--- config.mk ---
export PLATFORM = asap7
export DESIGN_NAME = cavlc_run_level_scan
export DESIGN_NICKNAME = d
export VERILOG_FILES = /design/src/rtl/cavlc_run_level_scan.sv
export SDC_FILE = /design/constraint.sdc
export NUM_CORES = 1
export LEC_CHECK = 0
export BUFFER_PORTS_ARGS = -buffer_cell BUFx2_ASAP7_75t_R
export CORE_MARGIN = 2.5
export CORE_UTILIZATION = 25
export CORNER = TC
export DETAILED_ROUTE_END_ITERATION = 10
export SYNTH_ARGS = -nofsm -noshare
export SYNTH_HDL_FRONTEND = slang
export SYNTH_SLANG_ARGS = --single-unit
--- constraint.sdc ---
# times in ps, capacitances in fF
create_clock -name clk -period 285 [get_ports clk]
set_input_delay 57 -clock clk [delete_from_list [all_inputs] [get_ports clk]]
set_output_delay 57 -clock clk [all_outputs]
set_load 3 [all_outputs]
--- src/rtl/cavlc_run_level_scan.sv ---
// Reverse-zigzag coefficient scanner for CAVLC: emits level/run buffer writes
// and the TotalCoeff / TrailingOnes / TotalZeros statistics for one block.
module cavlc_run_level_scan #(
  parameter int COEFF_W   = 12,
  parameter int ADDRWIDTH = 4,
  parameter int RUNWIDTH  = 4
) (
  input  logic                 clk,
  input  logic                 rst_n,
  input  logic                 start,
  input  logic                 coeff_valid,
  input  logic [COEFF_W-1:0]   coeff_i,
  input  logic                 coeff_last,
  output logic                 ready,
  output logic                 lvl_we,
  output logic [ADDRWIDTH-1:0] lvl_addr,
  output logic [COEFF_W-1:0]   lvl_data,
  output logic                 run_we,
  output logic [ADDRWIDTH-1:0] run_addr,
  output logic [RUNWIDTH-1:0]  run_data,
  output logic [4:0]           total_coeff,
  output logic [1:0]           trailing_ones,
  output logic [3:0]           total_zeros,
  output logic                 done
);

  typedef enum logic [1:0] {IDLE, SCAN, FLUSH, DONE} state_t;

  state_t state_q, state_d;

  logic [4:0]          tc_q, tc_d;
  logic [RUNWIDTH-1:0] zero_cnt_q, zero_cnt_d;
  logic [1:0]          t1_q, t1_d;
  logic                t1_open_q, t1_open_d;
  logic [3:0]          tz_q, tz_d;
  logic [4:0]          cnt_q, cnt_d;

  logic                 ready_q, ready_d;
  logic                 lvl_we_q, lvl_we_d;
  logic [ADDRWIDTH-1:0] lvl_addr_q, lvl_addr_d;
  logic [COEFF_W-1:0]   lvl_data_q, lvl_data_d;
  logic                 run_we_q, run_we_d;
  logic [ADDRWIDTH-1:0] run_addr_q, run_addr_d;
  logic [RUNWIDTH-1:0]  run_data_q, run_data_d;
  logic [4:0]           total_coeff_q, total_coeff_d;
  logic [1:0]           trailing_ones_q, trailing_ones_d;
  logic [3:0]           total_zeros_q, total_zeros_d;
  logic                 done_q, done_d;

  logic accept;
  logic nonzero;
  logic abs_one;

  // start always wins, so a coefficient offered alongside it is dropped
  assign accept  = (state_q == SCAN) && coeff_valid && !start;
  assign nonzero = (coeff_i != '0);
  assign abs_one = (coeff_i == COEFF_W'(1)) || (coeff_i == {COEFF_W{1'b1}});

  // State register
  always_ff @(posedge clk or negedge rst_n) begin
    if (!rst_n) begin
      state_q <= IDLE;
    end else begin
      state_q <= state_d;
    end
  end

  // Next-state logic
  always_comb begin
    state_d = state_q;
    if (start) begin
      state_d = SCAN;
    end else begin
      case (state_q)
        IDLE:    state_d = IDLE;
        SCAN:    if (accept && (coeff_last || cnt_q == 5'd15)) state_d = FLUSH;
        FLUSH:   state_d = DONE;
        DONE:    state_d = IDLE;
        default: state_d = IDLE;
      endcase
    end
  end

  // Output logic
  always_comb begin
    ready_d         = (state_d == SCAN);
    lvl_we_d        = accept && nonzero;
    lvl_addr_d      = ADDRWIDTH'(tc_q);
    lvl_data_d      = coeff_i;
    run_we_d        = (tc_q != 5'd0) &&
                      ((accept && nonzero) || (state_q == FLUSH && !start));
    run_addr_d      = ADDRWIDTH'(tc_q - 5'd1);
    run_data_d      = zero_cnt_q;
    done_d          = (state_q == DONE) && !start;
    total_coeff_d   = total_coeff_q;
    trailing_ones_d = trailing_ones_q;
    total_zeros_d   = total_zeros_q;
    if (start) begin
      total_coeff_d   = '0;
      trailing_ones_d = '0;
      total_zeros_d   = '0;
    end else if (state_q == DONE) begin
      total_coeff_d   = tc_q;
      trailing_ones_d = t1_q;
      total_zeros_d   = tz_q;
    end
  end

  // Block statistics
  always_comb begin
    tc_d       = tc_q;
    zero_cnt_d = zero_cnt_q;
    t1_d       = t1_q;
    t1_open_d  = t1_open_q;
    tz_d       = tz_q;
    cnt_d      = cnt_q;
    if (start) begin
      tc_d       = '0;
      zero_cnt_d = '0;
      t1_d       = '0;
      t1_open_d  = 1'b1;
      tz_d       = '0;
      cnt_d      = '0;
    end else if (accept) begin
      cnt_d = cnt_q + 5'd1;
      if (nonzero) begin
        tc_d       = tc_q + 5'd1;
        zero_cnt_d = '0;
        if (t1_open_q && abs_one && t1_q != 2'd3) begin
          t1_d = t1_q + 2'd1;
        end else begin
          t1_open_d = 1'b0;
        end
      end else if (tc_q != 5'd0) begin
        // zeros ahead of the first nonzero in reverse scan are not part of the block
        zero_cnt_d = zero_cnt_q + RUNWIDTH'(1);
        tz_d       = tz_q + 4'd1;
      end
    end
  end

  always_ff @(posedge clk or negedge rst_n) begin
    if (!rst_n) begin
      tc_q            <= '0;
      zero_cnt_q      <= '0;
      t1_q            <= '0;
      t1_open_q       <= 1'b0;
      tz_q            <= '0;
      cnt_q           <= '0;
      ready_q         <= 1'b0;
      lvl_we_q        <= 1'b0;
      lvl_addr_q      <= '0;
      lvl_data_q      <= '0;
      run_we_q        <= 1'b0;
      run_addr_q      <= '0;
      run_data_q      <= '0;
      total_coeff_q   <= '0;
      trailing_ones_q <= '0;
      total_zeros_q   <= '0;
      done_q          <= 1'b0;
    end else begin
      tc_q            <= tc_d;
      zero_cnt_q      <= zero_cnt_d;
      t1_q            <= t1_d;
      t1_open_q       <= t1_open_d;
      tz_q            <= tz_d;
      cnt_q           <= cnt_d;
      ready_q         <= ready_d;
      lvl_we_q        <= lvl_we_d;
      lvl_addr_q      <= lvl_addr_d;
      lvl_data_q      <= lvl_data_d;
      run_we_q        <= run_we_d;
      run_addr_q      <= run_addr_d;
      run_data_q      <= run_data_d;
      total_coeff_q   <= total_coeff_d;
      trailing_ones_q <= trailing_ones_d;
      total_zeros_q   <= total_zeros_d;
      done_q          <= done_d;
    end
  end

  assign ready         = ready_q;
  assign lvl_we        = lvl_we_q;
  assign lvl_addr      = lvl_addr_q;
  assign lvl_data      = lvl_data_q;
  assign run_we        = run_we_q;
  assign run_addr      = run_addr_q;
  assign run_data      = run_data_q;
  assign total_coeff   = total_coeff_q;
  assign trailing_ones = trailing_ones_q;
  assign total_zeros   = total_zeros_q;
  assign done          = done_q;

endmodule

==> results.sh, run 1 <==
export IMPL_grt_max_degree=43
export IMPL_post_route_drc_count=0
export IMPL_grt_use_total_pct=3.36
export IMPL_nets=400
export IMPL_finalCritPeriodShare_pct=93.3
export IMPL_vdd_drop_max_v=0.00356
export IMPL_maxCapViolations=0
export IMPL_grt_pass1_vias=2400
export IMPL_area_growth_pct=31.4
export IMPL_cts_resized=0
export IMPL_yosysTopAreaCell="DFFASRHQNx1"
export IMPL_end_kind="flip-flop"
export IMPL_min_path_type="in2async"
export IMPL_seq_area_frac_synth_pct=59.9
export IMPL_dieArea_um2=307
export IMPL_yosysWarningCount=1
export IMPL_hpwl_um=651
export IMPL_cts_root_buf="BUFx4"
export IMPL_initial_core_util_pct=25.9
export IMPL_power_w=0.000461
export IMPL_die_y_um=17.5
export IMPL_fp_dieW_um=17.5
export IMPL_power_density_nw_per_um2=8930
export IMPL_grt_pass1_wl_mm=1.30
export IMPL_setup_viol=0
export IMPL_synthCells=243
export IMPL_clkTransAtPathRegs_ps=21
export IMPL_cts_tree="built"
export IMPL_synth_top_area_share_pct=59.9
export IMPL_finalClockSkew_ps=3.29
export IMPL_avgSynthCellArea_um2=0.162
export IMPL_synth_seq_cells=62
export IMPL_fmax_mhz=3760
export IMPL_hold_viol_final=0
export IMPL_num_antenna_cells=0
export IMPL_crit_start="state_q[1]"
export IMPL_crit_required_ps=329
export IMPL_synth_area_um2=39.2
export IMPL_synth_area_leaders="DFFASRHQNx1 (60%), INVx1 (6.6%), OAI22x1 (4.1%), XNOR2x2 (3.7%), AND2x2 (2.9%)"
export IMPL_rr_endpoint="tz_q[3]"
export IMPL_drive_above_1_share_pct=33.2
export IMPL_cts_buffers=9
export IMPL_period_needed_ps=266
export IMPL_core_area_um2=152
export IMPL_grt_overflow=0
export IMPL_slew_headroom_pct=62.2
export IMPL_initialDrtViolationCount=53
export IMPL_synthArstFlopShare_pct=100
export IMPL_cp_max_fo=7
export IMPL_io_buffers=55
export IMPL_clock_sinks=62
export IMPL_first_pass_iters=3
export IMPL_antenna_left=0
export IMPL_rsz0062_at_grt="no"
export IMPL_htree_levels=3
export IMPL_worst_setup_path_start_kind="flip-flop"
export IMPL_finalSetupTns_ps=0
export IMPL_synth_top_flop_cell="DFFASRHQNx1"
export IMPL_clk_latency_ps=61
export IMPL_r2r_setup_slack_ps=19
export IMPL_crit_arrival_ps=309
export IMPL_worstMarginPinSlew_ps=121
export IMPL_viasPerCell=5.34
export IMPL_drt_wl_total_um=828
export IMPL_path_class="reg2reg"
export IMPL_run_status="complete, no violations"
export IMPL_synthDistinctLibCells=30
export IMPL_final_max_slew_viol_count=0
export IMPL_vias=2553
export IMPL_place_congestion=0.531
export IMPL_io_pins=56
export IMPL_p_leak_nw=34.2
export IMPL_ctsLongestPathBuffers=2
export IMPL_crit_end="tz_q[3]"
export IMPL_final_util_pct=34.0
export IMPL_fp_row_count=45
export IMPL_reg2reg_from="state_q[1]"
export IMPL_r2r_cells=5
export IMPL_wire_per_inst_um=1.73
## power breakdown
| group | internal (W) | switching [W] | leakage [nW] |
|---|---|---|---|
| clock network | 0.000101 | 0.0000947 | 2.24 |
| registers | 0.000179 | 0.00000517 | 9.65 |
| logic | 0.0000320 | 0.0000488 | 22.3 |
## worst max-delay path, cell delays in order (launching register included)
cell and delay (ps):
DFFASRHQNx1 65, INVx1 29, OA31x2 39, OR5x1 57, XOR2x2 38, AND2x2 19
## area by class of cell
cell class	count	area (µm²)
fill	720	100
sequential	62	23.5
multi-input combinational	111	12.3
timing repair buffer	78	6.04
tie	62	2.71
tap	90	2.62
inverter	59	2.58
clock buffer	12	1.47
clock inverter	4	0.335
## registers in the layout, summed over array words and instances (netlist names), 4 cells and up
register     count
cnt_q            5
lvl_addr         4
lvl_data        12
run_addr         4
run_data         4
run_data_d       4
tc_q             5
total_coeff      5
total_zeros      4
tz_q             4
## logic make-up after synthesis
group | count (synthesis) | share of synthesized area (%)
simple gates | 68 | 16.9
flops | 62 | 59.9
compound gates | 31 | 9.58
other cells | 1 | 0.111
buf+inv | 69 | 8.62
xor+xnor | 12 | 4.90
## through the flow
stage                     area, µm²  worst slack [ps]  hold slack, ps  std cells
after global routing           51.6              9.76            1.35        478
after CTS                      51.6              17.0            4.11        478
after floorplan                41.9              1.26            35.8        304
after global placement         49.6             -9.98            55.5        459
after detailed placement       49.6             -11.6            55.7        459
final                          51.6              19.2            3.85        478
## what timing repair did
action	4_1_cts	5_1_grt
hold buffers	3	0
endpoints found under the hold margin	3	0
setup buffers	0	0
## placed cells by master, fill, tap and decap left out
cell	synthesis	routed
INVx3	0	2
DFFASRHQNx1	62	62
BUFx3	0	19
OAI21x1	2	2
TIEHIx1	1	62
OR3x1	6	6
OR5x1	4	4
INVx4	0	1
BUFx6f	1	1
NOR3x1	2	2
XNOR2x2	9	9
AND5x1	2	2
OA211x2	1	1
OA31x2	1	1
BUFx10	0	1
OR4x1	8	8
NOR2x1	10	10
NAND3x1	1	1
OR2x2	3	3
OAI22x1	11	11
AND2x2	13	13
BUFx4	0	9
XOR2x2	3	3
NAND2x1	3	3
AO221x1	1	1
AND4x1	4	4
INVx1	59	59
BUFx8	0	2
BUFx2	9	58
AND3x1	10	10
AOI21x1	1	1
NAND2x2	1	1
AO32x1	2	2
INVx5	0	1
AO21x1	9	9
AND2x4	1	1
OA21x2	3	3
## synthesized netlist by cell type, drive strengths merged (6+ instances only)
library cell	count
DFFASRHQN	62
INV	59
AND2	14
OAI22	11
AND3	10
BUF	10
NOR2	10
AO21	9
XNOR2	9
OR4	8
OR3	6
## routing by layer
layer	track usage (%)	routed length [µm]	vias up
M2	7.04	327	1425
M6	0	0	0
M4	2.18	101	26
M5	0.712	16	0
M1	-	-	991
M3	6.47	383	111
M7	0	0	-
## worst min path at each step
stage                   from            to  slack, ps  depth (start not counted)
2_1_floorplan          rst_n      cnt_q[0]         36                          0
3_3_place_gp   run_data_d[3]   run_data[3]         55                          1
3_5_place_dp   run_data_d[3]   run_data[3]         56                          1
4_1_cts                rst_n  lvl_data[10]          4                          1
5_1_grt                rst_n   lvl_data[7]          1                          1
6_report               rst_n  lvl_data[10]          4                          1
Note: power is estimated with default switching activity, not from simulation.
==> run 2, diff against run 1 <==
- RECOVER_POWER: unset -> 25
==> run 2 against run 1 <==
  * Non-clock buffer count unchanged
  * Largest cell class unchanged
  * Clock-buffer cell count unchanged
  * Final cell count unchanged
  * Global-route usage unchanged
  * Critical endpoint unchanged
  * Sequential share of layout area increased by 0.18 points
  * Register-to-register slack about the same
  * Routed wire length increased by 0.12%
  * Power decreased by 0.11%
==> results.sh, run 2 (same netlist as run 1, synthesis figures left out) <==
export IMPL_run_status="complete, no violations"
export IMPL_path_class="reg2reg"
export IMPL_nets=400
export IMPL_crit_arrival_ps=309
export IMPL_worst_setup_path_start_kind="flip-flop"
export IMPL_die_y_um=17.5
export IMPL_vdd_drop_max_v=0.00356
export IMPL_drive_above_1_share_pct=33.2
export IMPL_htree_levels=3
export IMPL_viasPerCell=5.36
export IMPL_first_pass_iters=3
export IMPL_final_max_slew_viol_count=0
export IMPL_post_route_drc_count=0
export IMPL_io_pins=56
export IMPL_design_area_um2=51.4
export IMPL_placed_area_um2=49.6
export IMPL_grt_max_degree=43
export IMPL_cp_max_fo=7
export IMPL_clk_latency_ps=61
export IMPL_cts_root_buf="BUFx4"
export IMPL_p_leak_nw=33.8
export IMPL_reg2reg_from="state_q[1]"
export IMPL_final_common_cell="BUFx2"
export IMPL_core_area_um2=152
export IMPL_placed_cells=459
export IMPL_grt_overflow=0
export IMPL_end_kind="flip-flop"
export IMPL_rr_endpoint="tz_q[3]"
export IMPL_cts_tree="built"
export IMPL_dieArea_um2=307
export IMPL_initial_core_util_pct=25.9
export IMPL_vias=2564
export IMPL_fin_cells=478
export IMPL_crit_start="state_q[1]"
export IMPL_grt_pass1_vias=2400
export IMPL_period_needed_ps=265
export IMPL_min_path_type="in2async"
export IMPL_cts_buffers=9
export IMPL_finalCritPeriodShare_pct=93.1
export IMPL_io_buffers=55
export IMPL_fp_row_count=45
export IMPL_r2r_setup_slack_ps=20
export IMPL_slew_headroom_pct=41.5
export IMPL_crit_required_ps=329
export IMPL_antenna_left=0
export IMPL_finalClockSkew_ps=3.33
export IMPL_largest_reg_flops=12
export IMPL_drt_wl_total_um=829
export IMPL_grt_use_total_pct=3.36
export IMPL_clock_sinks=62
export IMPL_area_growth_pct=30.9
export IMPL_hold_viol_final=0
export IMPL_final_cell_mix="BUFx2 (68), DFFASRHQNx1 (62), TIEHIx1 (62)"
export IMPL_setup_viol=0
export IMPL_final_util_pct=33.9
export IMPL_rsz0062_at_grt="no"
export IMPL_wire_per_inst_um=1.73
export IMPL_fmax_mhz=3770
export IMPL_ctsLongestPathBuffers=2
export IMPL_hpwl_um=651
export IMPL_clkTransAtPathRegs_ps=21
export IMPL_r2r_cells=5
export IMPL_num_antenna_cells=0
export IMPL_initialDrtViolationCount=60
export IMPL_maxCapViolations=0
export IMPL_fp_dieW_um=17.5
export IMPL_place_congestion=0.531
export IMPL_grt_pass1_wl_mm=1.30
export IMPL_power_w=0.000460
export IMPL_worstMarginPinSlew_ps=187
export IMPL_power_density_nw_per_um2=8950
run 2: routing by layer:
metal / part of all wire [%] / wire (µm) / global-route usage [%]
M5: 1.9 / 16 / 0.712
M2: 40 / 330 / 7.04
M6: 0 / 0 / 0
M3: 46 / 384 / 6.47
M7: 0 / 0 / 0
M4: 12 / 99 / 2.18
run 2: worst max-delay path, cell delays in order (launching register included):
cell,delay [ps]
DFFASRHQNx1,65
INVx1,29
OA31x2,39
OR5x1,57
XOR2x2,38
AND2x2,19
run 2: what timing repair did:
item / CTS / global route
hold buffers: 3 / 0
hold endpoints to repair: 3 / 0
setup buffers: 0 / 0
gates resized for setup: 0 / 0
run 2: final cells by class:
cell class / count / area (µm²)
flip-flops and latches: 62 / 23.5
fillers: 723 / 100
clock buffers: 12 / 1.47
multi-input cells: 111 / 12.3
tie cells: 62 / 2.71
repair buffers: 78 / 5.83
inverters: 59 / 2.58
well taps: 90 / 2.62
clock inverters: 4 / 0.335
run 2: where the power goes:
group | total, W | internal (W) | switching, W
registers | 0.000184 | 0.000179 | 0.00000516
clock network | 0.000196 | 0.000101 | 0.0000952
logic | 0.0000797 | 0.0000309 | 0.0000488
run 2: metrics by stage:
step           hold WS (ps)  setup WS [ps]  setup TNS (ps)
6_report               2.98           19.7               0
3_5_place_dp           55.7          -11.6           -67.6
5_1_grt                2.23           9.76               0
2_1_floorplan          35.8           1.26               0
3_3_place_gp           55.5          -9.98           -51.0
4_1_cts                4.11           17.0               0
run 2: how the worst max path moves through the flow:
stage,endpoint,slack (ps),depth (start not counted)
after detailed placement,tz_q[2],-12,7
after floorplan,tz_q[1],1,6
final,tz_q[3],20,5
after global placement,tz_q[2],-10,7
after CTS,tz_q[3],17,5
after global routing,tz_q[3],10,5
==> run 3, diff against run 2 <==
- CELL_PAD_IN_SITES_DETAIL_PLACEMENT: unset -> 1
- CELL_PAD_IN_SITES_GLOBAL_PLACEMENT: unset -> 2
- PLACE_DENSITY_LB_ADDON: unset -> 0.1
==> run 3 against run 2 <==
  * Die area unchanged
  * Sequential power about the same
  * Global-route usage increased by 0.36 points
  * First-iteration DRC count decreased by 5.0%
  * Register-to-register slack about the same
  * Core utilization about the same
  * Worst setup slack got worse by 0.49 ps
  * Critical path type unchanged
  * Critical endpoint unchanged
  * Largest cell class unchanged
==> results.sh, run 3 (same netlist as run 1, synthesis figures left out) <==
export IMPL_place_congestion=0.506
export IMPL_end_kind="flip-flop"
export IMPL_run_status="complete, no violations"
export IMPL_finalCritPeriodShare_pct=93.3
export IMPL_clk_latency_ps=62
export IMPL_hold_viol_final=0
export IMPL_initial_core_util_pct=25.9
export IMPL_min_path_type="in2async"
export IMPL_cts_buffers=9
export IMPL_p_int_w=0.000319
export IMPL_slew_headroom_pct=41.5
export IMPL_drt_m2_wl_um=391
export IMPL_crit_required_ps=331
export IMPL_fmax_mhz=3760
export IMPL_worstMarginPinSlew_ps=187
export IMPL_io_buffers=55
export IMPL_final_util_pct=33.9
export IMPL_die_y_um=17.5
export IMPL_crit_arrival_ps=312
export IMPL_fp_dieW_um=17.5
export IMPL_first_pass_iters=3
export IMPL_htree_levels=3
export IMPL_io_pins=56
export IMPL_path_class="reg2reg"
export IMPL_cp_max_fo=7
export IMPL_cts_tree="built"
export IMPL_placed_cells=457
export IMPL_finalClockSkew_ps=3.75
export IMPL_setup_viol=0
export IMPL_post_place_ws_ps=-16.1
export IMPL_power_density_nw_per_um2=9090
export IMPL_postCtsSetupRepairBufs=0
export IMPL_hpwl_um=687
export IMPL_grt_pass1_wl_mm=1.39
export IMPL_final_cell_mix="BUFx2 (69), DFFASRHQNx1 (62), TIEHIx1 (62)"
export IMPL_comb_power_share_pct=17.2
export IMPL_vdd_drop_max_v=0.00212
export IMPL_power_w=0.000467
export IMPL_wl_m3_um=398
export IMPL_grt_pass1_vias=2566
export IMPL_wire_per_inst_um=1.90
export IMPL_clock_sinks=62
export IMPL_dieArea_um2=307
export IMPL_area_growth_pct=31.0
export IMPL_wl_m4_um=72
export IMPL_post_route_drc_count=0
export IMPL_p_leak_nw=33.8
export IMPL_drt_wl_total_um=909
export IMPL_fp_row_count=45
export IMPL_setup_slack_ps=19.2
export IMPL_core_area_um2=152
export IMPL_grt_overflow=0
export IMPL_clkTransAtPathRegs_ps=21
export IMPL_antenna_left=0
export IMPL_grt_max_degree=42
export IMPL_nets=400
export IMPL_maxCapViolations=0
export IMPL_ctsLongestPathBuffers=2
export IMPL_drive_above_1_share_pct=33.2
export IMPL_pwr_share_seq_pct=39.4
export IMPL_largest_reg_flops=12
export IMPL_worst_setup_path_start_kind="flip-flop"
export IMPL_swShare_pct=31.6
export IMPL_final_common_cell="BUFx2"
export IMPL_grt_use_total_pct=3.72
export IMPL_initialDrtViolationCount=57
export IMPL_rsz0062_at_grt="no"
export IMPL_cts_root_buf="BUFx4"
export IMPL_period_needed_ps=266
export IMPL_final_max_slew_viol_count=0
export IMPL_vias=2568
export IMPL_switchingPower_w=0.000148
export IMPL_fin_cells=478
export IMPL_num_antenna_cells=0
export IMPL_viasPerCell=5.37
export IMPL_power_share_clock_pct=43.4
-- run 3: cell count changes in the layout (fill, tap and decap cells not counted) --
| cell | previous run | this run |
|---|---|---|
| INVx3 | 2 | 1 |
| BUFx8 | 2 | 4 |
| BUFx10 | 1 | 0 |
| INVx5 | 1 | 0 |
| BUFx2 | 68 | 69 |
-- run 3: critical path: stages, from the launching register on --
cell	delay, ps
DFFASRHQNx1	65
INVx1	30
OA31x2	39
OR5x1	57
XOR2x2	38
AND2x2	19
-- run 3: metrics by stage --
step                      setup TNS (ps)  instance area, µm²  hold WS [ps]
final                                  0                51.4          5.33
after global routing                   0                51.4          3.08
after CTS                              0                51.7          6.08
after detailed placement            -125                49.4          56.9
after global placement              -109                49.4          56.7
after floorplan                        0                41.9          35.8
-- run 3: worst paths after layout --
path | slack, ps | end | cells after the start | from
max in group asynchronous | 144 | cnt_q[1] | 2 | rst_n
max | 19 | tz_q[3] | 5 | state_q[1]
min in group clk | 13 | lvl_data[10] | 2 | coeff_i[10]
min | 5 | done | 1 | rst_n
max reg2reg | 19 | tz_q[3] | 5 | state_q[1]
min reg2reg | 53 | run_data[3] | 1 | run_data_d[3]
-- run 3: layout make-up --
cell class                      count  area [µm²]
Clock inverter                      2       0.160
Clock buffer                       14        1.69
Tie cell                           62        2.71
Tap cell                           90        2.62
Inverter                           59        2.58
Timing Repair Buffer               78        5.83
Multi-Input combinational cell    111        12.3
Fill cell                         877         100
Sequential cell                    62        23.5
-- run 3: timing repair --
action | CTS | global route
gates resized for setup | 0 | 0
setup endpoints to repair | 0 | 0
endpoints found under the hold margin | 5 | 0
hold buffers | 5 | 0
-- run 3: power by group through the flow --
| stage | clock network (W) | logic (W) | registers [W] |
|---|---|---|---|
| 2_1_floorplan | 0 | 0.0000522 | 0.000188 |
| 3_3_place_gp | 0 | 0.0000819 | 0.000189 |
| 3_5_place_dp | 0 | 0.0000821 | 0.000189 |
| 4_1_cts | 0.000210 | 0.0000833 | 0.000184 |
| 5_1_grt | 0.000218 | 0.0000862 | 0.000185 |
| 6_report | 0.000203 | 0.0000803 | 0.000184 |
-- run 3: metal layers --
metal	part of all wire (%)	GRT usage, %
M3	44	6.49
M5	5.0	1.87
M7	0	0
M4	7.9	1.88
M6	0	0
M2	43	8.12
